===== src/rtl/mark_pkg.sv =====
// mark_pkg: shared sizes, FSM states and mark unpacking for the Golomb-ruler mark counters
package mark_pkg;
  localparam int NUMPOSITIONS = 5;
  localparam int MAXVALUE = 49;
  localparam int PVW = 9;
  localparam int PNW = 4;
  localparam int FIRST_VARIABLE = 1;
  localparam int MW = (NUMPOSITIONS + 1) * PVW;
  typedef enum logic [1:0] {INIT, IDLE, SEARCH} state_t;
  function automatic logic [PVW-1:0] get_mark(input logic [MW-1:0] marks, input int j);
    return marks[(NUMPOSITIONS - j) * PVW +: PVW];
  endfunction
endpackage


===== src/rtl/mark_dist_hash.sv =====
// mark_dist_hash: distance vector from a candidate position to every earlier mark (distance 1 in the MSB)
module mark_dist_hash
  import mark_pkg::*;
#(
  parameter int POSITION = 1
) (
  input  logic [PVW-1:0]      cand,
  input  logic [MW-1:0]       marks_in,
  output logic [MAXVALUE-1:0] hash
);
  localparam logic [MAXVALUE-1:0] D1 = {1'b1, {(MAXVALUE-1){1'b0}}};
  // the candidate is checked against each mark before subtracting, so no distance wraps
  always_comb begin
    hash = '0;
    for (int j = 0; j < POSITION; j++)
      if (cand > get_mark(marks_in, j) && cand - get_mark(marks_in, j) <= PVW'(MAXVALUE))
        hash = hash | (D1 >> (cand - get_mark(marks_in, j) - PVW'(1)));
  end
endmodule


===== src/rtl/mark_counter.sv =====
// mark_counter: middle mark of the ruler search; finds the next position with unused distances. MARK_LIMIT_PRUNE_EN enables limit pruning.
module mark_counter
  import mark_pkg::*;
#(
  parameter int POSITION = 1
) (
  input  logic                clock,
  input  logic                RESET,
  output logic                ready,
  input  logic                globalready,
  input  logic [PVW-1:0]      startvalue,
  input  logic [PVW-1:0]      limit,
  input  logic [PNW-1:0]      enabled,
  output logic [PVW-1:0]      val,
  output logic [PNW-1:0]      nextEnabled,
  output logic [PVW-1:0]      nextStartValue,
  input  logic [MAXVALUE-1:0] distances,
  output logic [MAXVALUE-1:0] pdHash,
  input  logic [MW-1:0]       marks_in
);
  state_t state_q, state_d;
  logic [PVW-1:0] val_q, val_d, cand_q, cand_d, nsv_q, nsv_d;
  logic [PNW-1:0] ne_q, ne_d;
  logic [MAXVALUE-1:0] hash_q, hash_d, hash_c;
  logic gr_q, too_big, trigger;
  mark_dist_hash #(.POSITION(POSITION)) u_hash (
    .cand    (state_q == SEARCH ? cand_q : startvalue),
    .marks_in(marks_in),
    .hash    (hash_c)
  );
`ifdef MARK_LIMIT_PRUNE_EN
  assign too_big = cand_q > limit || cand_q > PVW'(MAXVALUE);
`else
  logic unused_limit;
  assign unused_limit = ^limit;
  assign too_big = cand_q > PVW'(MAXVALUE);
`endif
  assign trigger = !gr_q && globalready && enabled == PNW'(POSITION);
  assign ready = state_q == IDLE;
  assign val = val_q;
  assign nextEnabled = ne_q;
  assign nextStartValue = nsv_q;
  assign pdHash = hash_q;
  // next state: own distances are masked out of the global set before the collision test
  always_comb begin
    state_d = state_q;
    val_d = val_q;
    cand_d = cand_q;
    nsv_d = nsv_q;
    hash_d = hash_q;
    ne_d = ne_q;
    if (state_q == INIT) state_d = IDLE;
    else if (state_q == IDLE && POSITION < FIRST_VARIABLE) begin
      val_d = startvalue;
      hash_d = hash_c;
      nsv_d = startvalue + PVW'(1);
    end else if (state_q == IDLE && trigger) begin
      state_d = SEARCH;
      cand_d = val_q == '0 ? startvalue : val_q + PVW'(1);
    end else if (state_q == SEARCH && too_big) begin
      state_d = IDLE;
      val_d = '0;
      hash_d = '0;
      ne_d = PNW'(POSITION - 1);
    end else if (state_q == SEARCH && (hash_c & distances & ~hash_q) == '0) begin
      state_d = IDLE;
      val_d = cand_q;
      hash_d = hash_c;
      nsv_d = cand_q + PVW'(1);
      ne_d = PNW'(POSITION + 1);
    end else if (state_q == SEARCH) cand_d = cand_q + PVW'(1);
  end
  // state registers with asynchronous reset
  always_ff @(posedge clock or posedge RESET)
    if (RESET) begin
      state_q <= INIT;
      val_q <= '0;
      cand_q <= '0;
      nsv_q <= PVW'(1);
      hash_q <= '0;
      ne_q <= PNW'(POSITION);
      gr_q <= 1'b0;
    end else begin
      state_q <= state_d;
      val_q <= val_d;
      cand_q <= cand_d;
      nsv_q <= nsv_d;
      hash_q <= hash_d;
      ne_q <= ne_d;
      gr_q <= globalready;
    end
endmodule


===== config.mk =====
export PLATFORM = asap7
export DESIGN_NAME = mark_counter
export DESIGN_NICKNAME = d
export VERILOG_FILES = /design/src/rtl/mark_pkg.sv /design/src/rtl/mark_dist_hash.sv /design/src/rtl/mark_counter.sv
export SDC_FILE = /design/constraint.sdc
export NUM_CORES = 1
export LEC_CHECK = 0
export BUFFER_PORTS_ARGS = -buffer_cell BUFx2_ASAP7_75t_R
export CAP_MARGIN = 20
export CORE_AREA = 1.5 1.5 19.5 19.7
export CORNER = TC
export DETAILED_ROUTE_END_ITERATION = 12
export DIE_AREA = 0 0 21 21.2
export PLACE_DENSITY = 0.64
export SYNTH_ARGS = -nofsm -noshare
export SYNTH_HDL_FRONTEND = slang
export SYNTH_SLANG_ARGS = --single-unit

===== constraint.sdc =====
# times in ps, capacitances in fF
create_clock -name clock -period 720 [get_ports clock]
set_input_delay 144 -clock clock [delete_from_list [all_inputs] [get_ports clock]]
set_output_delay 144 -clock clock [all_outputs]
set_load 0.5 [all_outputs]

==> results of run 1 <==
placed cells by master, fill, tap and decap left out, drive strengths merged, types with 3 or more instances in the layout:
cell type and count:
BUF 292, INV 112, DFFASRHQN 81, TIEHI 81, AND3 50, AND2 50
NAND2 38, OAI22 31, AND4 29, AO21 26, AO211 25, AO32 24
OR3 23, OA211 21, OR4 21, OR2 20, OA21 19, AND5 14
NOR2 12, NAND3 12, XNOR2 11, OAI21 10, OR5 7, AO22 7
AO221 7, AO33 6, AOI21 5, NOR3 4, AOI211 4, MAJ 3
AO31 3
how the worst max path moves through the flow:
stage	to	depth (start not counted)	startpoint	slack [ps]
2_1_floorplan	pdHash[36]$_DFFE_PP0P_	16	marks_in[51]	2
3_3_place_gp	pdHash[18]$_DFFE_PP0P_	19	startvalue[0]	-25
3_5_place_dp	pdHash[20]$_DFFE_PP0P_	19	startvalue[0]	-24
4_1_cts	pdHash[20]$_DFFE_PP0P_	18	state_q[1]$_DFFE_PP0P_	26
5_1_grt	pdHash[20]$_DFFE_PP0P_	20	state_q[1]$_DFFE_PP0P_	0.7
6_report	pdHash[19]$_DFFE_PP0P_	18	state_q[1]$_DFFE_PP0P_	23
worst max-delay path, stage by stage, from the launching register on:
cell and delay, ps:
DFFASRHQNx1 69, BUFx3 44, OR3x1 42, NAND3x1 28, FAx1 34, AO211x2 40, AND5x1 29, OR5x1 55
BUFx6f 27, AND2x2 26, AND2x2 26, AO33x2 44, AO222x2 41, OR5x1 47, BUFx3 27, NOR2x1 17
AND3x1 29, BUFx6f 22, AO32x1 26
kinds of logic after synthesis:
logic type | Yosys count | synth area share
flip-flops | 81 | 0.3216
AND/OR/NAND/NOR | 280 | 0.2850
other | 2 | 0.0009163
adder cells (fa/ha/maj) | 4 | 0.006261
AO/OA/AOI/OAI | 195 | 0.2819
buffers and inverters | 146 | 0.08415
XOR/XNOR | 12 | 0.02016
layer usage:
layer	GRT usage	vias to the layer above	share of wire
M1	-	3234	-
M2	0.1785	4716	0.38
M3	0.1446	586	0.47
M4	0.02352	68	0.12
M5	0.01769	0	0.028
M6	0	0	0
M7	0	-	0
state kept, by name, summed over array words and instances (netlist names):
register / cells
val: 9
state_q: 2
nextEnabled: 2
pdHash: 49
gr_q: 1
nextStartValue: 9
cand_q: 9
report_power, final:
| group | leakage (uW) | switching, uW | internal [uW] |
|---|---|---|---|
| Sequential | 0.0119 | 13.2 | 99.7 |
| Clock | 0.00168 | 51.2 | 26.9 |
| Combinational | 0.0900 | 106 | 100 |
per-stage QoR:
step | setup TNS, ps | util
finish | 0 | 0.3901
global route | 0 | 0.3901
CTS | 0 | 0.3898
detailed placement | -1206 | 0.3846
global placement | -1489 | 0.3846
floorplan | 0 | -
repair_timing:
action | in CTS | in global routing
setup endpoints to repair | 0 | 18
gates resized for setup | 0 | 1
endpoints found under the hold margin | 0 | 0
setup buffers | 0 | 1
cell type report:
cell class / instances / area [sq um] / area share
clock buffer: 9 / 0.9185 / 0.007349
clock inverter: 6 / 0.7290 / 0.005832
inverter: 107 / 4.724 / 0.03779
multi-input combinational: 491 / 56.77 / 0.4542
sequential: 81 / 30.71 / 0.2457
tap: 132 / 3.849 / 0.03079
tie: 83 / 3.630 / 0.02904
timing repair buffer: 283 / 23.66 / 0.1893
==> out/metrics.yaml, run 1 <==
status: "finished clean"
skew_ps: 5.333
r2r-end: "pdHash[19]$_DFFE_PP0P_"
powerDensity_nw_per_um2: 3183
syn_avg_cell_area_sq_um: 0.1326
start_util: 0.2979
postCtsHoldBufs: 0
clk_pin_slew_ps: 28
die_h_microns: 21.20
ant_nets: 0
core_sq_um: 320.4
wirelength_m2_microns: 1084
hold_depth: 1
layout-drive-gt1-share: 0.4415
rows: 66
clock_latency_ps: 67
seq_area_frac_synth: 0.3216
vias: 8604
synthDominantCellAreaShare: 0.3216
io_buffers: 143
wl_per_cell_microns: 2.368
drv_cap: 0
yosysTopAreaCell: "DFFASRHQNx1"
cp-start-kind: "flop"
die_w_microns: 21
dpl.cell_count: 1176
yosysUniqueCellTypes: 46
fin_crit_sh: 0.9682
fmax_mhz: 1434
synth_cells: 720
grt_pass1_wl_microns: 4232
antenna_cells: 0
synth_area_leaders: "DFFASRHQNx1, AO211x2, INVx1"
dpl_cell_area_sq_um: 123.2
syn_area_sq_um: 95.47
drtIter0Drc: 180
yosys_warnings: 1
tightest_slew_ps: 209.9
holdCritStartpoint: "pdHash[40]$_DFFE_PP0P_"
wl_microns: 2823
r2r_slack_ps: 23
final_area_sq_um: 125.0
whs_ps: 59.04
finalHoldViolations: 0
cts_buffers: 9
cts_tree: "built"
r2r_start: "state_q[1]$_DFFE_PP0P_"
die_area_sq_um: 445.2
n_fill_cell: 1637
pre_cts_ws_ps: -23.78
via_per_inst: 7.218
fin_ws_ps: 22.87
ioPinCount: 200
area_growth_syn_to_layout_pct: 30.92
cp_data_arrival_time_ps: 746
crit_type: "reg2reg"
final_nets: 1185
cts_max_level: 3
setup_viol: 0
cts.sinks: 81
overflow: 0
hp-class: "reg2reg"
required_ps: 769
detail_route.first_pass.iterations: 4
wl_m3_microns: 1316
min_to: "pdHash[40]$_DFFE_PP0P_"
gp_congestion: 0.5948
track_usage: 0.07461
fin_total_pwr_uw: 397.8
stdcell_count: 1192
synthFlopType: "DFFASRHQNx1"
clockRootBuffer: "BUFx4"
vdd_drop_max_mv: 1.314
slew_headroom: 0.3441
synth_common_cells: "INVx1, DFFASRHQNx1, AND2x2, AND3x1, NAND2x1"
grt_max_degree: 82
dp_hpwl_microns: 2321
dr_wl_m4_microns: 342
end_kind: "flop"
synth_most_common_cell: "INVx1"
async_flop_share: 1.000
p_leak_uw: 0.1036
cts_buffer_depth: 2
ys_seq_elements: 81
grt_pass1_vias: 7685
rsz0062_at_grt: "false"
slew_violations: 0
period_needed_ps: 697.1
reg2reg_depth: 18
post-route-drc-count: 0
cp_max_fo: 22
(Power assumes the default switching activity.)
==> run 2, diff against run 1 <==
--- a/config.mk
+++ b/config.mk
@@ -9,6 +9,7 @@
 export CAP_MARGIN = 20
 export CORE_AREA = 1.5 1.5 19.5 19.7
 export CORNER = TC
+export CTS_BUF_LIST = BUFx16f_ASAP7_75t_R
 export DETAILED_ROUTE_END_ITERATION = 12
 export DIE_AREA = 0 0 21 21.2
 export PLACE_DENSITY = 0.64
==> run 2 against run 1 <==
  * First-iteration DRC count fell by 7.8%
  * Sequential share of layout area fell by 0.38 points
  * Clock skew fell by 0.94 ps
  * Critical path depth rose by 1
==> out/metrics.yaml, run 2 (same netlist as run 1, synthesis figures left out) <==
cp_data_arrival_time_ps: 726  # -20 ps
fin_total_pwr_uw: 471.4  # +18%
cp_max_fo: 11  # -50%
dpl_cell_area_sq_um: 123.2  # unchanged
fin_ws_ps: 20.40  # -2.472 ps
overflow: 0  # unchanged
vdd_drop_max_mv: 2.085  # +59%
crit_type: "in2reg"
postCtsHoldBufs: 0  # unchanged
tightest_slew_ps: 195.5  # -14.36 ps
layout_commonest_cell: "BUFx2"
critPathMaxStageDelay_ps: 53  # -15 ps
final_nets: 1185  # unchanged
clockRootBuffer: "BUFx16f"
r2r_slack_ps: 22  # about the same
wl_microns: 2811  # -0.43%
min_to: "pdHash[40]$_DFFE_PP0P_"
fin_crit_sh: 0.9717  # +0.003433
cts.sinks: 81  # unchanged
cp_slowest_cell: "OR5x1"
cp-start-kind: "input pin"
path_cells: "BUFx2 -> INVx1 -> AO21x1 -> NAND3x1 -> FAx1 -> INVx1 -> OA211x2 -> OR4x1 -> AND4x1 -> OA222x2 -> AND3x1 -> AND5x1 -> OR4x1 -> OR5x1 -> BUFx3 -> NOR2x1 -> AND3x1 -> BUFx6f -> AO32x1"
io_buffers: 143  # unchanged
die_area_sq_um: 445.2  # unchanged
dpl.cell_count: 1176  # unchanged
r2r_start: "state_q[1]$_DFFE_PP0P_"
cts_max_level: 3  # unchanged
hp-class: "reg2reg"
ant_nets: 0  # unchanged
grt_pass1_wl_microns: 4239  # +0.17%
via_per_inst: 7.181  # -0.51%
die_h_microns: 21.20  # unchanged
final_cell_mix: "BUFx2, BUFx3, INVx1, DFFASRHQNx1, TIEHIx1"
reg2reg_depth: 19  # +1
fmax_mhz: 1429  # -0.35%
grtUsagem2: 0.1796  # +0.001049
m3_usage: 0.1444  # -0.0001989
cts_buffer_depth: 2  # unchanged
required_ps: 747  # -22 ps
drtIter0Drc: 166  # -7.8%
holdCritStartpoint: "pdHash[40]$_DFFE_PP0P_"
ioPinCount: 200  # unchanged
wl_per_cell_microns: 2.358  # -0.43%
slew_headroom: 0.3890  # +0.04487
rsz0062_at_grt: "false"
skew_ps: 4.389  # -0.9440 ps
drv_cap: 0  # unchanged
slew_violations: 0  # unchanged
core_sq_um: 320.4  # unchanged
hold_depth: 1  # unchanged
rows: 66  # unchanged
start_util: 0.2979  # unchanged
area_growth_syn_to_layout_pct: 32.97
fin_tns_setup_ps: 0  # unchanged
dp_hpwl_microns: 2321  # unchanged
antenna_cells: 0  # unchanged
post-route-drc-count: 0  # unchanged
cts_tree: "built"
clk_pin_slew_ps: 12  # -16 ps
layout-drive-gt1-share: 0.4406  # -0.0009434
largest_register_ffs: 49  # unchanged
grt_pass1_vias: 7681  # -0.052%
finalHoldViolations: 0  # unchanged
status: "finished clean"
r2r-end: "pdHash[19]$_DFFE_PP0P_"
pre_cts_ws_ps: -23.78  # unchanged
vias: 8560  # -0.51%
period_needed_ps: 699.6  # +2.472 ps
gp_congestion: 0.5948  # unchanged
p_leak_uw: 0.1071  # +3.4%
track_usage: 0.07464  # about the same
final_area_sq_um: 126.9  # +1.6%
die_w_microns: 21  # unchanged
end_kind: "flop"
setup_viol: 0  # unchanged
grt_util_m4: 0.02414  # +0.0006144
grt-busiest-layer: "M2"
detail_route.first_pass.iterations: 4  # unchanged
powerDensity_nw_per_um2: 3713  # +17%
grt_max_degree: 82  # unchanged
cts_buffers: 9  # unchanged
stdcell_count: 1192  # unchanged
clock_latency_ps: 49  # -18 ps
[run 2: cell count changes in the layout (fill, tap and decap cells not counted)]
cell and delta:
AND3x1 +1, BUFx4 -9, AND3x2 -1, BUFx16f +9
[run 2: through the flow]
stage                 util  hold WS [ps]
floorplan                -         57.76
global placement    0.3846         60.13
detailed placement  0.3846         60.10
CTS                 0.3959         59.82
global route        0.3962         61.66
finish              0.3962         60.07
[run 2: final cells by class]
type                    count  area [sq um]
tie cells                  83         3.630
multi-input cells         491         56.76
inverters                 107         4.724
fillers                  1621         193.5
clock buffers               9         2.887
clock inverters             6        0.7290
well taps                 132         3.849
flip-flops and latches     81         30.71
repair buffers            283         23.66
[run 2: where the power goes]
group          total (uW)  switching, uW  internal (uW)
Clock                 150           60.8           89.7
Sequential            114           13.1            101
Combinational         207            106            100
Total                 471            180            291
[run 2: worst max-delay path: cells and delay by family]
kind	cells	cell delay, ps
buf+inv	5	100
compound gates	4	131
fa+ha+maj	1	40
simple gates	9	304
[run 2: per-layer routing]
layer  vias to the layer above  routed length [microns]
M1                        3234                        -
M2                        4695                     1081
M3                         561                     1305
M4                          70                      345
M5                           0                       79
M6                           0                        0
M7                           -                        0
[run 2: worst max path at each step]
stage | startpoint | to | cells after the start
2_1_floorplan | marks_in[51] | pdHash[36]$_DFFE_PP0P_ | 16
3_3_place_gp | startvalue[0] | pdHash[18]$_DFFE_PP0P_ | 19
3_5_place_dp | startvalue[0] | pdHash[20]$_DFFE_PP0P_ | 19
4_1_cts | state_q[1]$_DFFE_PP0P_ | pdHash[20]$_DFFE_PP0P_ | 18
5_1_grt | state_q[1]$_DFFE_PP0P_ | pdHash[20]$_DFFE_PP0P_ | 19
6_report | startvalue[0] | pdHash[19]$_DFFE_PP0P_ | 19
[run 2: repair_timing]
item	in CTS	in global routing
setup buffers	0	1
resized for setup	0	0
endpoints found under the hold margin	0	0
endpoints found under the setup margin	0	2
==> run 3, diff against run 2 <==
--- a/config.mk
+++ b/config.mk
@@ -7,11 +7,11 @@
 export LEC_CHECK = 0
 export BUFFER_PORTS_ARGS = -buffer_cell BUFx2_ASAP7_75t_R
 export CAP_MARGIN = 20
-export CORE_AREA = 1.5 1.5 19.5 19.7
+export CORE_AREA = 0.5 0.5 18.5 18.7
 export CORNER = TC
 export CTS_BUF_LIST = BUFx16f_ASAP7_75t_R
 export DETAILED_ROUTE_END_ITERATION = 12
-export DIE_AREA = 0 0 21 21.2
+export DIE_AREA = 0 0 19 19.2
 export PLACE_DENSITY = 0.64
 export SYNTH_ARGS = -nofsm -noshare
 export SYNTH_HDL_FRONTEND = slang
==> run 3 against run 2 <==
  * Critical path type is now reg2reg
  * Flip-flop and latch count did not move
  * Global-route usage rose by 1.3 points
  * Setup slack got worse by 3.0 ps
  * Fmax fell by 0.43%
  * Wire length fell by 5.1%
  * Via count fell by 0.46%
  * Cell area fell by 0.12%
  * Hold slack got worse by 0.088 ps
  * Cell count fell by 0.76%
  * Largest power group unchanged
  * Die area fell by 18%
==> out/metrics.yaml, run 3 (same netlist as run 1, synthesis figures left out) <==
r2r_start: "state_q[1]$_DFFE_PP0P_"
core_sq_um: 324.3  # +1.2%
status: "finished clean"
p_leak_uw: 0.1065  # -0.55%
rsz0062_at_grt: "false"
io_buffers: 143  # unchanged
grt_util_m4: 0.02404  # -0.00009705
cp-startpoint: "state_q[1]$_DFFE_PP0P_"
gp_congestion: 0.5971  # +0.39%
drv_cap: 0  # unchanged
vdd_drop_max_mv: 1.989  # -4.6%
dp_hpwl_microns: 2150  # -7.4%
fin_crit_sh: 0.9758  # +0.004164
postCtsHoldBufs: 0  # unchanged
path_cells: "INVx2 -> BUFx10 -> AO21x1 -> NAND3x1 -> FAx1 -> INVx1 -> OA211x2 -> OR4x1 -> NAND3x1 -> AO211x2 -> BUFx6f -> AND5x1 -> OR4x1 -> AO32x1 -> OR5x1 -> BUFx3 -> NOR2x1 -> BUFx3 -> OR4x1 -> OA211x2"
track_usage: 0.08798  # +0.01334
ant_nets: 0  # unchanged
pre_cts_ws_ps: -26.49  # -2.707 ps
end_kind: "flop"
final_area_sq_um: 126.8  # -0.12%
slew_violations: 0  # unchanged
cp-start-kind: "flop"
cts_tree: "built"
die_area_sq_um: 364.8  # -18%
layout-drive-gt1-share: 0.4366  # -0.003960
required_ps: 763  # +16 ps
die_h_microns: 19.20  # -9.4%
fmax_mhz: 1423  # -0.43%
post-route-drc-count: 0  # unchanged
clock_latency_ps: 51  # +2 ps
layout_commonest_cell: "BUFx2"
grtUsagem2: 0.2145  # +0.03494
detail_route.first_pass.iterations: 4  # unchanged
clk_pin_slew_ps: 13  # about the same
start_util: 0.2944  # -0.003563
r2r_slack_ps: 17  # -5 ps
wl_per_cell_microns: 2.255  # -4.4%
ioPinCount: 200  # unchanged
cts_buffers: 9  # unchanged
fin_ws_ps: 17.40  # -2.998 ps
hp-class: "reg2reg"
rows: 67  # +1.5%
largest_register_ffs: 49  # unchanged
final_nets: 1173  # -1.0%
drtIter0Drc: 237  # +43%
grt_max_degree: 51  # -38%
cts.sinks: 81  # unchanged
m3_usage: 0.1746  # +0.03020
cts_max_level: 3  # unchanged
grt_pass1_wl_microns: 4027  # -5.0%
overflow: 0  # unchanged
slew_headroom: 0.4271  # +0.03809
cp_max_fo: 30  # +19
grt-busiest-layer: "M2"
cp-endpoint: "cand_q[2]$_DFFE_PP0P_"
period_needed_ps: 702.6  # +2.998 ps
vias: 8521  # -0.46%
powerDensity_nw_per_um2: 3750  # +0.99%
tightest_slew_ps: 183.3  # -12.19 ps
r2r-end: "cand_q[2]$_DFFE_PP0P_"
dpl_cell_area_sq_um: 122.5  # -0.64%
wl_microns: 2668  # -5.1%
finalHoldViolations: 0  # unchanged
setup_viol: 0  # unchanged
via_per_inst: 7.203  # +0.30%
skew_ps: 7.012  # +2.623 ps
cp_data_arrival_time_ps: 746  # +19 ps
cpMostUsedCell: "OR4x1"
grt_pass1_vias: 7615  # -0.86%
crit_type: "reg2reg"
critPathMaxStageDelay_ps: 70  # +17 ps
cp_slowest_cell: "DFFASRHQNx1"
cts_buffer_depth: 2  # unchanged
area_growth_syn_to_layout_pct: 32.82
n_fill_cell: 1621  # unchanged
final_cell_mix: "BUFx2, BUFx3, INVx1, DFFASRHQNx1, TIEHIx1"
antenna_cells: 0  # unchanged
reg2reg_depth: 20  # +1
die_w_microns: 19  # -9.5%
clockRootBuffer: "BUFx16f"
[run 3: changes by cell type in the layout (fill, tap and decap cells not counted), moves of 2 or more]
cell | previous run | this run
BUFx6f | 17 | 21
BUFx3 | 123 | 106
INVx2 | 3 | 5
INVx3 | 3 | 0
[run 3: how the worst min path moves through the flow]
stage | end | depth (start not counted) | slack, ps | start
2_1_floorplan | pdHash[41]$_DFFE_PP0P_ | 1 | 58 | pdHash[41]$_DFFE_PP0P_
3_3_place_gp | pdHash[36]$_DFFE_PP0P_ | 1 | 60 | pdHash[36]$_DFFE_PP0P_
3_5_place_dp | pdHash[36]$_DFFE_PP0P_ | 1 | 60 | pdHash[36]$_DFFE_PP0P_
4_1_cts | pdHash[36]$_DFFE_PP0P_ | 1 | 60 | pdHash[36]$_DFFE_PP0P_
5_1_grt | pdHash[10]$_DFFE_PP0P_ | 1 | 61 | pdHash[10]$_DFFE_PP0P_
6_report | pdHash[10]$_DFFE_PP0P_ | 1 | 60 | pdHash[10]$_DFFE_PP0P_
[run 3: final cells by class]
type                       instances  area [sq um]  area share
multi-input combinational        491         56.91      0.4488
sequential                        81         30.71      0.2422
timing repair buffer             271         22.96      0.1811
inverter                         107         4.724     0.03725
tap                              134         3.907     0.03082
tie                               83         3.630     0.02863
clock buffer                       9         2.887     0.02277
clock inverter                     7         1.079    0.008509
[run 3: worst max-delay path: cells and delay by family (launching register included)]
family	cells	cell delay (ps)
compound gates	5	195
fa+ha+maj	1	40
buf+inv	6	148
flops	1	70
simple gates	8	233
[run 3: power breakdown]
part | leakage (uW) | total, uW | switching [uW] | internal (uW)
logic | 0.0892 | 206 | 107 | 99.1
clock network | 0.00538 | 156 | 64.5 | 91.0
registers | 0.0119 | 114 | 13.4 | 101
total | 0.106 | 475 | 184 | 291
[run 3: per-stage QoR]
stage | utilization | instances | total power, uW | hold slack, ps | TNS (ps)
after global routing | 0.3910 | 1183 | 490.6 | 60.99 | 0
after detailed placement | 0.3776 | 1165 | 319.0 | 60.28 | -1290
after floorplan | - | 801 | 261.0 | 57.76 | 0
after CTS | 0.3898 | 1181 | 474.7 | 60.00 | 0
after global placement | 0.3776 | 1165 | 317.4 | 59.76 | -1109
final | 0.3910 | 1183 | 475.5 | 59.98 | 0
[run 3: routing by layer]
| layer | vias up | wire length, microns |
|---|---|---|
| M3 | 587 | 1271 |
| M4 | 62 | 287 |
| M7 | - | 0 |
| M6 | 0 | 0 |
| M2 | 4662 | 1059 |
| M1 | 3210 | - |
| M5 | 0 | 50 |
[run 3: repair_timing]
action,CTS,global route
gates resized for setup,0,3
setup buffers,0,2
setup endpoints to repair,0,63
